File: config.mk
export PLATFORM = ihp-sg13g2
export DESIGN_NAME = lzc_norm_pipe
export DESIGN_NICKNAME = d
export VERILOG_FILES = /design/src/rtl/fp_pkg.sv /design/src/rtl/lzc_core.sv /design/src/rtl/lzc_norm_pipe.sv
export SDC_FILE = /design/constraint.sdc
export NUM_CORES = 1
export LEC_CHECK = 0
export BUFFER_PORTS_ARGS = -buffer_cell sg13g2_buf_4
export CAP_MARGIN = 20
export CELL_PAD_IN_SITES_DETAIL_PLACEMENT = 0
export CELL_PAD_IN_SITES_GLOBAL_PLACEMENT = 1
export CORE_MARGIN = 24
export CORE_UTILIZATION = 46
export DETAILED_ROUTE_END_ITERATION = 7
export GPL_TIMING_DRIVEN = 1
export PLACE_DENSITY = 0.84
export SLEW_MARGIN = 20
export SYNTH_ARGS = -nofsm -noshare
export SYNTH_HDL_FRONTEND = slang
export SYNTH_SLANG_ARGS = --single-unit
File: constraint.sdc
create_clock -name clk -period 1.5 [get_ports clk]
set_input_delay 0.15 -clock clk [delete_from_list [all_inputs] [get_ports clk]]
set_output_delay 0.15 -clock clk [all_outputs]
set_load 0.03 [all_outputs]
File: src/rtl/fp_pkg.sv
// Shared FP datapath constants, leading-zero count width helper and count type.
package fp_pkg;

  localparam int unsigned MANT_W = 25;

  function automatic int unsigned cnt_width(input int unsigned w);
    return $clog2(w + 1);
  endfunction

  localparam int unsigned LZC_W = cnt_width(MANT_W);

  typedef logic [LZC_W-1:0] lzc_t;

endpackage

File: src/rtl/lzc_core.sv
// Combinational leading-zero counter: a tree of 2-bit priority leaves over the
// input padded with zeros on the LSB side up to a power of two.
module lzc_core
  import fp_pkg::*;
#(
  parameter int unsigned WIDTH = MANT_W,
  localparam int unsigned CNT_W = cnt_width(WIDTH)
) (
  input  logic [WIDTH-1:0] data,
  output logic [CNT_W-1:0] cnt,
  output logic             zero
);

  localparam int unsigned LVLS  = $clog2(WIDTH);
  localparam int unsigned PAD_W = 1 << LVLS;

  logic [PAD_W-1:0] pad;

  // LSB padding never moves the first set bit, so the count is unaffected.
  assign pad = PAD_W'(data) << (PAD_W - WIDTH);

  for (genvar g = 1; g <= LVLS; g++) begin : g_lvl
    localparam int unsigned N = PAD_W >> g;
    logic [N-1:0]    any;
    logic [LVLS-1:0] pos [N];
    for (genvar k = 0; k < N; k++) begin : g_node
      if (g == 1) begin : g_leaf
        assign any[k] = pad[2*k+1] | pad[2*k];
        assign pos[k] = LVLS'(!pad[2*k+1]);
      end else begin : g_merge
        // Upper half wins when it holds a one; otherwise skip its full span.
        assign any[k] = g_lvl[g-1].any[2*k+1] | g_lvl[g-1].any[2*k];
        assign pos[k] = g_lvl[g-1].any[2*k+1] ? g_lvl[g-1].pos[2*k+1]
                                              : (g_lvl[g-1].pos[2*k] | LVLS'(1 << (g - 1)));
      end
    end
  end

  assign zero = !g_lvl[LVLS].any[0];
  assign cnt  = zero ? CNT_W'(WIDTH) : CNT_W'(g_lvl[LVLS].pos[0]);

endmodule

File: src/rtl/lzc_norm_pipe.sv
// Two-stage pipelined leading-zero count (stage 1) and normalising left shift
// (stage 2) with valid/ready on both sides and a pass-through tag.
module lzc_norm_pipe
  import fp_pkg::*;
#(
  parameter int unsigned WIDTH = MANT_W,
  parameter int unsigned TAG_W = 8,
  localparam int unsigned CNT_W = cnt_width(WIDTH)
) (
  input  logic             clk,
  input  logic             rst,
  input  logic             in_valid,
  output logic             in_ready,
  input  logic [WIDTH-1:0] in_data,
  input  logic [TAG_W-1:0] in_tag,
  output logic             out_valid,
  input  logic             out_ready,
  output logic [CNT_W-1:0] out_lzc,
  output logic [WIDTH-1:0] out_norm,
  output logic             out_zero,
  output logic [TAG_W-1:0] out_tag
);

  localparam int unsigned SH_W = $clog2(WIDTH);

  logic             s1_valid;
  logic [WIDTH-1:0] s1_data;
  logic [TAG_W-1:0] s1_tag;
  logic [CNT_W-1:0] s1_lzc;
  logic             s1_zero;
  logic             s2_valid;
  logic             s1_adv;
  logic             s2_adv;
  logic [CNT_W-1:0] in_lzc;
  logic             in_zero;
  logic [WIDTH-1:0] shifted;

  lzc_core #(.WIDTH(WIDTH)) u_lzc (
    .data (in_data),
    .cnt  (in_lzc),
    .zero (in_zero)
  );

  // Ready propagates combinationally back through both registered stages.
  assign s2_adv    = !s2_valid || out_ready;
  assign s1_adv    = !s1_valid || s2_adv;
  assign in_ready  = !rst && s1_adv;
  assign out_valid = s2_valid;

  // Log-depth barrel shift; for non-zero data the count never exceeds WIDTH-1.
  always_comb begin : barrel
    shifted = s1_data;
    for (int i = 0; i < SH_W; i++) begin
      if (s1_lzc[i]) shifted = shifted << (1 << i);
    end
  end

  always_ff @(posedge clk) begin
    if (rst) begin
      s1_valid <= 1'b0;
      s1_data  <= '0;
      s1_tag   <= '0;
      s1_lzc   <= '0;
      s1_zero  <= 1'b0;
      s2_valid <= 1'b0;
      out_lzc  <= '0;
      out_norm <= '0;
      out_zero <= 1'b0;
      out_tag  <= '0;
    end else begin
      if (s1_adv) begin
        s1_valid <= in_valid;
        if (in_valid) begin
          s1_data <= in_data;
          s1_tag  <= in_tag;
          s1_lzc  <= in_lzc;
          s1_zero <= in_zero;
        end
      end
      if (s2_adv) begin
        s2_valid <= s1_valid;
        if (s1_valid) begin
          out_lzc  <= s1_zero ? CNT_W'(WIDTH) : s1_lzc;
          out_norm <= s1_zero ? '0 : shifted;
          out_zero <= s1_zero;
          out_tag  <= s1_tag;
        end
      end
    end
  end

endmodule

==> results.txt, run 1 <==
Top Ports -> 78
Fill cells -> 962
post-route ant nets -> 0
max-cap violation count -> 0
CTS tree -> built
Post-CTS Setup Inserts -> 0
xor and xnor area share after synthesis -> 0%
status -> complete, but fails checks
Hold-fix buffers, CTS -> 26
Overflow after GRT -> 0
Critical R2R Launch -> s1_lzc[1]
mapped cell area -> 8670 um^2
Root Buffer Master -> buf_4
Tmin final -> 1320 ps
Pwr Total -> 4940 uW
area leader, netlist -> dfrbpq_1
CP Class -> reg -> reg
vias in the first global route -> 4495
Tapcell Cnt -> 0
Worst Max-Slew Pin Slew -> 226 ps
largest family of logic cells by synthesized area -> simple AND/OR/NAND/NOR gates
final hold violations -> 0
# nets final -> 768
GR Util All Layers -> 7.33%
Final period util -> 88.1%
setup TNS -> 0 ps
Hold Path Class -> in -> reg
dpl hpwl -> 14600 um
diode count -> 0
layout cell share with drive strength beyond 1 -> 15.9%
Num CTS Buffers -> 17
PD cells -> 443 nW/um^2
unrepaired setup endpoints after global routing -> no
Post-Place Cells -> 684
post_cts resized -> 0
multiplexer share of the synthesized area -> 15.8%
storage element area -> 3920 um^2
largest net degree at the start of global routing -> 17
DIE HEIGHT -> 185 um
Yosys Warn Count -> 1
area grow syn2layout -> 28.6%
failing checks -> max-fanout violations
clk buf depth -> 2
Clock transition at path regs -> 40 ps
GP Congestion -> 0.514
top cells by count, synth -> 102 x nand2_1, 80 x dfrbpq_1, 66 x a21oi_1
sequential-to-total area share from yosys stat -> 45.2%
Critical Path AT -> 1520 ps
most numerous cell in the Yosys netlist -> nand2_1
Critical Path Start Type -> flop
fin. max-slew vios -> 0
initial antenna violation count -> 0
CTS sink count -> 80
area share of the largest cell type after synthesis -> 45.2%
Clk Latency, worst-skew pair -> 340 ps
WL final -> 18100 um
Via density -> 5.74
routed len/inst -> 24.8 um
Initial DRT Pass Iterations -> 4
ys flop type -> dfrbpq_1
slew margin rel. -> 91.0%
final cell count without fillers -> 729
area of the core -> 18200 um^2
Post-Syn Instances -> 516
compound-cell area share of the yosys netlist -> 13.1%
cell row count -> 35
Multi-input gate area -> 4160 um^2
largest cells by area after synthesis -> dfrbpq_1 45%, nand2_1 8.5%, mux4_1 7.9%
Initial Util -> 47.8%
Mean Syn Cell Area -> 16.8 um^2
first-pass GRT wire length -> 29000 um
FMAX -> 0.757 GHz
Data required, critical path -> 1700 ps
total number of vias -> 4187
Worst Min Path Start -> in_data[10]
worst setup path start -> s1_lzc[1]
crit-path max FO -> 8
static leakage -> 0.503 uW
CP Capture Type -> flop
Die X -> 185 um
Residual DRC -> 0
PortBufs -> 77
Yosys cell types -> 33
Simple-Gate Fraction of Synth Area -> 19.1%
max-fanout violation count -> 1
Final setup viols -> 0
initial drt markers -> 171
worst vdd ir -> 0.00981 V
Seq cells post-synth -> 80
Die Footprint -> 34300 um^2
H-tree depth -> 4
Setup Skew -> 8.00 ps
==> worst max-delay path, stage by stage, from the launching register on <==
cell and delay, ps:
dfrbpq_1 220, buf_2 190, mux2_1 190, mux4_1 210, mux2_2 140, nand3b_1 90, a221oi_1 140
==> layer usage <==
metal | share of wire [%] | up-vias | track usage [%] | wire, um
Metal2 | 53 | 1914 | 17.9 | 9580
Metal3 | 46 | 55 | 12.0 | 8250
Metal5 | 0 | - | 0 | 0
Metal4 | 1.6 | 0 | 0.0789 | 289
Metal1 | - | 2218 | - | -
==> placed cells by master (no fill, tap or decap), drive strengths merged, types with 4 or more instances in the layout <==
cell	synthesis	layout
mux4	18	18
a221oi	6	6
nor4	9	9
nor2	38	38
a21oi	67	67
a21o	5	5
nand3b	4	4
a22oi	20	20
mux2	37	37
tiehi	1	80
dfrbpq	80	80
nand2b	4	4
or2	6	6
dlygate4sd3	0	28
nor2b	16	16
buf	40	146
nand2	103	103
o21ai	17	17
and2	7	7
nor3	12	12
inv	21	21
==> report_power, final <==
| group | internal, uW | switching (uW) |
|---|---|---|
| combinational | 279 | 283 |
| clock | 803 | 540 |
| sequential | 2990 | 45.4 |
| total | 4070 | 869 |
==> logic make-up (layout without fill, tap and decap cells) <==
group                  count (synthesis)  count (layout)
multiplexers                          55              55
AND/OR/NAND/NOR                      204             204
AO/OA/AOI/OAI                        115             115
other                                  1              80
flip-flops                            80              80
buffers and inverters                 61             195
==> state kept, by name, summed over array words and instances (netlist names) <==
signal / flops
s1_valid: 1
s1_tag: 8
out_valid: 1
s1_zero: 1
s1_lzc: 5
out_norm: 25
s1_data: 25
out_lzc: 5
out_zero: 1
out_tag: 8
==> through the flow <==
step	hold WS [ps]	cell area (um^2)	worst slack [ps]	utilization, %
after global placement	275	10300	241	56.8
final	12.8	11200	178	61.4
after detailed placement	278	10300	214	56.8
after floorplan	253	9250	353	-
after global routing	2.49	11200	68.1	61.4
after CTS	0.260	11100	198	61.2
==> final cells by class <==
class,instances,area share (%)
inverter,21,1.02
multi-input combinational,374,37.3
clock buffer,17,3.51
tie,80,5.20
timing repair buffer,157,17.8
sequential,80,35.1
==> worst paths after layout <==
path	to	cells after the start	slack [ps]
worst max-delay path	out_norm[24]	6	180
worst min-delay path	s1_data[10]	3	10
worst max register to register	out_norm[24]	6	180
worst min register to register	out_norm[12]	2	280
(Power assumes the default switching activity.)
==> run 2: changes to the inputs <==
- MAX_ROUTING_LAYER: default -> Metal4
==> results.txt, run 2 (same netlist as run 1, synthesis figures left out) <==
status -> complete, but fails checks
failing checks -> max-fanout violations
Data required, critical path -> 1690 ps (about the same)
biggest regs -> out_norm: 25 flops, s1_data: 25 flops
routed len/inst -> 24.8 um (-0.12%)
PD cells -> 444 nW/um^2 (+0.20%)
Setup Skew -> 5.39 ps (-2.60 ps)
layout cell share with drive strength beyond 1 -> 15.9% (+0.022 points)
cell row count -> 35 (unchanged)
Worst Max-Slew Pin Slew -> 241 ps (+14.4 ps)
crit-path max FO -> 8 (unchanged)
final hold violations -> 0 (unchanged)
Final WS setup -> 186 ps (+7.53 ps)
Initial DRT Pass Iterations -> 4 (unchanged)
area grow syn2layout -> 28.4%
pre-CTS setup slack -> 214 ps (unchanged)
storage element area -> 3920 um^2 (unchanged)
clk buf depth -> 2 (unchanged)
commonest non-fill, non-tap cell in the layout -> nand2_1
Tapcell Cnt -> 0 (unchanged)
Post-CTS Setup Inserts -> 0 (unchanged)
CTS tree -> built
GP Congestion -> 0.636 (+24%)
slew margin rel. -> 90.4% (-0.57 points)
WL final -> 18100 um (-0.25%)
Critical Path Start Type -> flop
static leakage -> 0.504 uW (+0.16%)
Via density -> 5.70 (-0.68%)
Die X -> 185 um (unchanged)
Multi-input gate area -> 4160 um^2 (unchanged)
setup TNS -> 0 ps (unchanged)
total number of vias -> 4153 (-0.81%)
GR Util All Layers -> 10.1% (+2.8 points)
H-tree depth -> 4 (unchanged)
Hold Path Class -> in -> reg
max-fanout violation count -> 1 (unchanged)
max-cap violation count -> 0 (unchanged)
Overflow after GRT -> 0 (unchanged)
fin. max-slew vios -> 0 (unchanged)
CTS sink count -> 80 (unchanged)
diode count -> 0 (unchanged)
Tmin final -> 1310 ps (-7.53 ps)
FMAX -> 0.761 GHz (+0.57%)
# nets final -> 767 (-0.13%)
Post-Place Cells -> 684 (unchanged)
Clk Latency, worst-skew pair -> 330 ps (about the same)
Final period util -> 87.6% (-0.50 points)
most frequent cells in the layout -> 102 x nand2_1, 80 x dfrbpq_1, 80 x tiehi, 78 x buf_4, 66 x a21oi_1
first-pass GRT wire length -> 29100 um (+0.40%)
Num CTS Buffers -> 17 (unchanged)
vias in the first global route -> 4532 (+0.82%)
Residual DRC -> 0 (unchanged)
Initial Util -> 47.8% (unchanged)
Fill cells -> 963 (+0.10%)
area of the core -> 18200 um^2 (unchanged)
Root Buffer Master -> buf_4
dpl hpwl -> 14600 um (unchanged)
CP Capture Type -> flop
Top Ports -> 78 (unchanged)
Critical Path AT -> 1510 ps (about the same)
initial antenna violation count -> 0 (unchanged)
PortBufs -> 77 (unchanged)
Pwr Total -> 4940 uW (about the same)
unrepaired setup endpoints after global routing -> no
CP Class -> reg -> reg
final cell count without fillers -> 728 (-0.14%)
post-route ant nets -> 0 (unchanged)
Clock transition at path regs -> 40 ps (about the same)
DIE HEIGHT -> 185 um (unchanged)
initial drt markers -> 175 (+2.3%)
worst vdd ir -> 0.00983 V (+0.11%)
Final setup viols -> 0 (unchanged)
Die Footprint -> 34300 um^2 (unchanged)
largest net degree at the start of global routing -> 17 (unchanged)
## run 2: cell count changes in the layout (fill, tap and decap cells not counted)
cell           previous run  this run
dlygate4sd3_1            28        27
## run 2: report_power, final
part | internal [uW] | switching (uW)
Clock | 803 | 544
Sequential | 2990 | 45.1
Combinational | 277 | 283
Total | 4070 | 873
## run 2: per-stage QoR
step / area (um^2) / util, % / hold WS [ps]
after floorplan: 9250 / - / 253
after global placement: 10300 / 56.8 / 275
after detailed placement: 10300 / 56.8 / 278
after CTS: 11100 / 61.2 / 0.260
after global routing: 11100 / 61.3 / 1.72
final: 11100 / 61.3 / 14.3
## run 2: per-layer routing
| metal | part of all wire [%] | global-route usage [%] | wire length [um] | up-vias |
|---|---|---|---|---|
| Metal5 | 0 | - | 0 | - |
| Metal4 | 1.5 | 0.0789 | 275 | 0 |
| Metal3 | 45 | 11.9 | 8200 | 54 |
| Metal2 | 53 | 17.9 | 9600 | 1880 |
| Metal1 | - | - | - | 2219 |
## run 2: final timing paths
check	slack [ps]	startpoint	cells past startpoint	endpoint
setup / recovery	190	s1_lzc[1]	6	out_norm[24]
hold / removal	10	in_data[1]	3	s1_data[1]
setup reg to reg	190	s1_lzc[1]	6	out_norm[24]
hold reg to reg	280	out_norm[12]	2	out_norm[12]
## run 2: cell type report
class / count / share of cell area, %
Clock buffer: 17 / 3.52
Inverter: 21 / 1.03
Multi-Input combinational cell: 374 / 37.4
Sequential cell: 80 / 35.2
Tie cell: 80 / 5.21
Timing Repair Buffer: 156 / 17.7
## run 2: critical path, cell delays in order (launching register included)
cell	delay, ps
dfrbpq_1	220
buf_2	190
mux2_1	190
mux4_1	210
mux2_2	140
nand3b_1	90
a221oi_1	140
## run 2: what timing repair did
action	4_1_cts	5_1_grt
resized for setup	0	0
hold buffers	26	1
endpoints found under the hold margin	26	1
==> run 3: changes to the inputs <==
--- a/config.mk
+++ b/config.mk
@@ -16,4 +16,5 @@
 export MAX_ROUTING_LAYER = Metal4
 export PLACE_DENSITY = 0.84
+export SKIP_CTS_REPAIR_TIMING = 1
 export SLEW_MARGIN = 20
 export SYNTH_ARGS = -nofsm -noshare
==> constraint.sdc (replaced) <==
create_clock -name clk -period 1.5 [get_ports clk]
set_input_delay 0.3 -clock clk [delete_from_list [all_inputs] [get_ports clk]]
set_output_delay 0.3 -clock clk [all_outputs]
set_load 0.03 [all_outputs]
==> results.txt, run 3 (same netlist as run 1, synthesis figures left out) <==
DIE HEIGHT -> 185 um (unchanged)
Critical R2R Launch -> s1_lzc[1]
Worst Max-Slew Pin Slew -> 244 ps (+3.09 ps)
first-pass GRT wire length -> 28800 um (-1.2%)
setup TNS -> 0 ps (unchanged)
CP Capture Type -> flop
PortBufs -> 77 (unchanged)
static leakage -> 0.523 uW (+3.8%)
failing checks -> max-fanout violations
CTS tree -> built
area grow syn2layout -> 23.7%
initial antenna violation count -> 0 (unchanged)
biggest regs -> out_norm: 25 flops, s1_data: 25 flops
CP Class -> reg -> reg
max-cap violation count -> 0 (unchanged)
layout cell share with drive strength beyond 1 -> 16.5% (+0.52 points)
Residual DRC -> 0 (unchanged)
Critical Path AT -> 1570 ps (+60 ps)
GP Congestion -> 0.641 (+0.72%)
dpl hpwl -> 15200 um (+4.2%)
diode count -> 0 (unchanged)
clock power share -> 27.7% (+0.4 points)
# nets final -> 744 (-3.0%)
unrepaired setup endpoints after global routing -> no
Die Footprint -> 34300 um^2 (unchanged)
worst vdd ir -> 0.0103 V (+4.8%)
total number of vias -> 4130 (-0.55%)
switching share of power -> 18.0% (+0.33 points)
max-fanout violation count -> 1 (unchanged)
Clk Latency, worst-skew pair -> 340 ps (about the same)
area of the core -> 18200 um^2 (unchanged)
pre-CTS setup slack -> 112 ps (-102 ps)
status -> complete, but fails checks
Worst path max stage delay -> 240 ps (+20 ps)
Tapcell Cnt -> 0 (unchanged)
reg2reg end -> out_norm[11]
most frequent cells in the layout -> 102 x nand2_1, 80 x dfrbpq_1, 80 x tiehi, 78 x buf_4, 66 x a21oi_1
final hold violations -> 0 (unchanged)
Metal4 wire len -> 209 um (-24%)
vias in the first global route -> 4373 (-3.5%)
Final setup viols -> 0 (unchanged)
Final period util -> 89.3% (+1.7 points)
r2r worst-path depth -> 8 (+2)
Die X -> 185 um (unchanged)
Num CTS Buffers -> 17 (unchanged)
Initial DRT Pass Iterations -> 4 (unchanged)
GR Util All Layers -> 10.1% (-0.016 points)
Hold Crit Depth -> 2 (-1)
Worst Min Path Start -> rst
Hold Path Class -> in -> reg
P_int -> 4030 uW (-0.85%)
Slowest-stage cell, CP -> dfrbpq_1
Pwr Total -> 4920 uW (-0.46%)
Top Ports -> 78 (unchanged)
largest net degree at the start of global routing -> 17 (unchanged)
CTS sink count -> 80 (unchanged)
initial drt markers -> 187 (+6.9%)
post-route ant nets -> 0 (unchanged)
Metal2 Wirelength -> 9810 um (+2.3%)
Critical Path Start Type -> flop
routed len/inst -> 25.9 um (+4.2%)
Seq pwr share -> 61.7% (+0.3 points)
Via density -> 5.86 (+2.7%)
Overflow after GRT -> 0 (unchanged)
Fill cells -> 979 (+1.7%)
Final WS setup -> 161 ps (-24.9 ps)
Initial Util -> 47.8% (unchanged)
Data required, critical path -> 1730 ps (+40 ps)
fin. max-slew vios -> 0 (unchanged)
hold path endpoint -> out_norm[19]
FMAX -> 0.747 GHz (-1.9%)
Setup Skew -> 7.05 ps (+1.66 ps)
crit-path max FO -> 8 (unchanged)
Clock transition at path regs -> 30 ps (about the same)
Cell Chain, Critical Path -> buf_2 -> buf_1 -> mux2_1 -> nand2_1 -> a21oi_1 -> mux2_1 -> a22oi_1 -> inv_1
H-tree depth -> 4 (unchanged)
commonest non-fill, non-tap cell in the layout -> nand2_1
clk buf depth -> 2 (unchanged)
Worst path most repeated cell -> mux2_1
slew margin rel. -> 90.3% (-0.12 points)
WL final -> 18200 um (+0.90%)
PD cells -> 458 nW/um^2 (+3.4%)
Metal3 wire len -> 8210 um (+0.16%)
Tmin final -> 1340 ps (+24.9 ps)
worst setup path start -> s1_lzc[1]
Root Buffer Master -> buf_4
sw power -> 885 uW (+1.4%)
setup slack, reg-to-reg -> 160 ps (-20 ps)
Logic pwr share -> 10.6% (-0.8 points)
cell row count -> 35 (unchanged)
## run 3: changes by cell type in the layout (fill, tap and decap cells not counted)
cell / previous run / this run
dlygate4sd3_1: 27 / 0
buf_1: 40 / 44
## run 3: worst max path at each step
stage / to / slack (ps) / cells past startpoint
2_1_floorplan: out_norm[24] / 350 / 7
3_3_place_gp: s1_data[8] / 170 / 8
3_5_place_dp: s1_data[14] / 110 / 8
4_1_cts: in_ready / 150 / 4
5_1_grt: out_norm[11] / 40 / 8
6_report: out_norm[11] / 160 / 8
## run 3: layer usage
metal / GRT usage (%) / vias to the layer above / part of all wire [%]
Metal5: - / - / 0
Metal4: 0 / 0 / 1.1
Metal3: 11.7 / 47 / 45
Metal2: 18.3 / 1910 / 54
Metal1: - / 2173 / -
## run 3: cell type report
| type | count | area [um^2] | area share [%] |
|---|---|---|---|
| clock buffers | 17 | 392 | 3.65 |
| inverters | 21 | 114 | 1.07 |
| multi-input cells | 374 | 4160 | 38.8 |
| flip-flops and latches | 80 | 3920 | 36.5 |
| tie cells | 80 | 581 | 5.41 |
| repair buffers | 133 | 1560 | 14.5 |
## run 3: metrics by stage
stage	cells	instance area, um^2	util, %	hold slack (ps)
6_report	705	10700	59.1	123
4_1_cts	705	10700	59.1	114
3_5_place_dp	688	10300	56.9	281
2_1_floorplan	595	9250	-	273
5_1_grt	705	10700	59.1	106
3_3_place_gp	688	10300	56.9	277
## run 3: power by group through the flow
stage          Clock (uW)  Combinational, uW  Sequential, uW
2_1_floorplan           0                310            3070
3_3_place_gp            0                508            3060
3_5_place_dp            0                517            3060
4_1_cts              1390                519            3030
5_1_grt              1480                574            3040
6_report             1360                522            3030
## run 3: critical path, delay by kind of cell, from the launching register on
kind	cells	cell delay [ps]
and+or+nand+nor	1	50
DFF	1	240
muxes	2	360
AOI/OAI and AO/OA	2	210
buffers and inverters	3	380
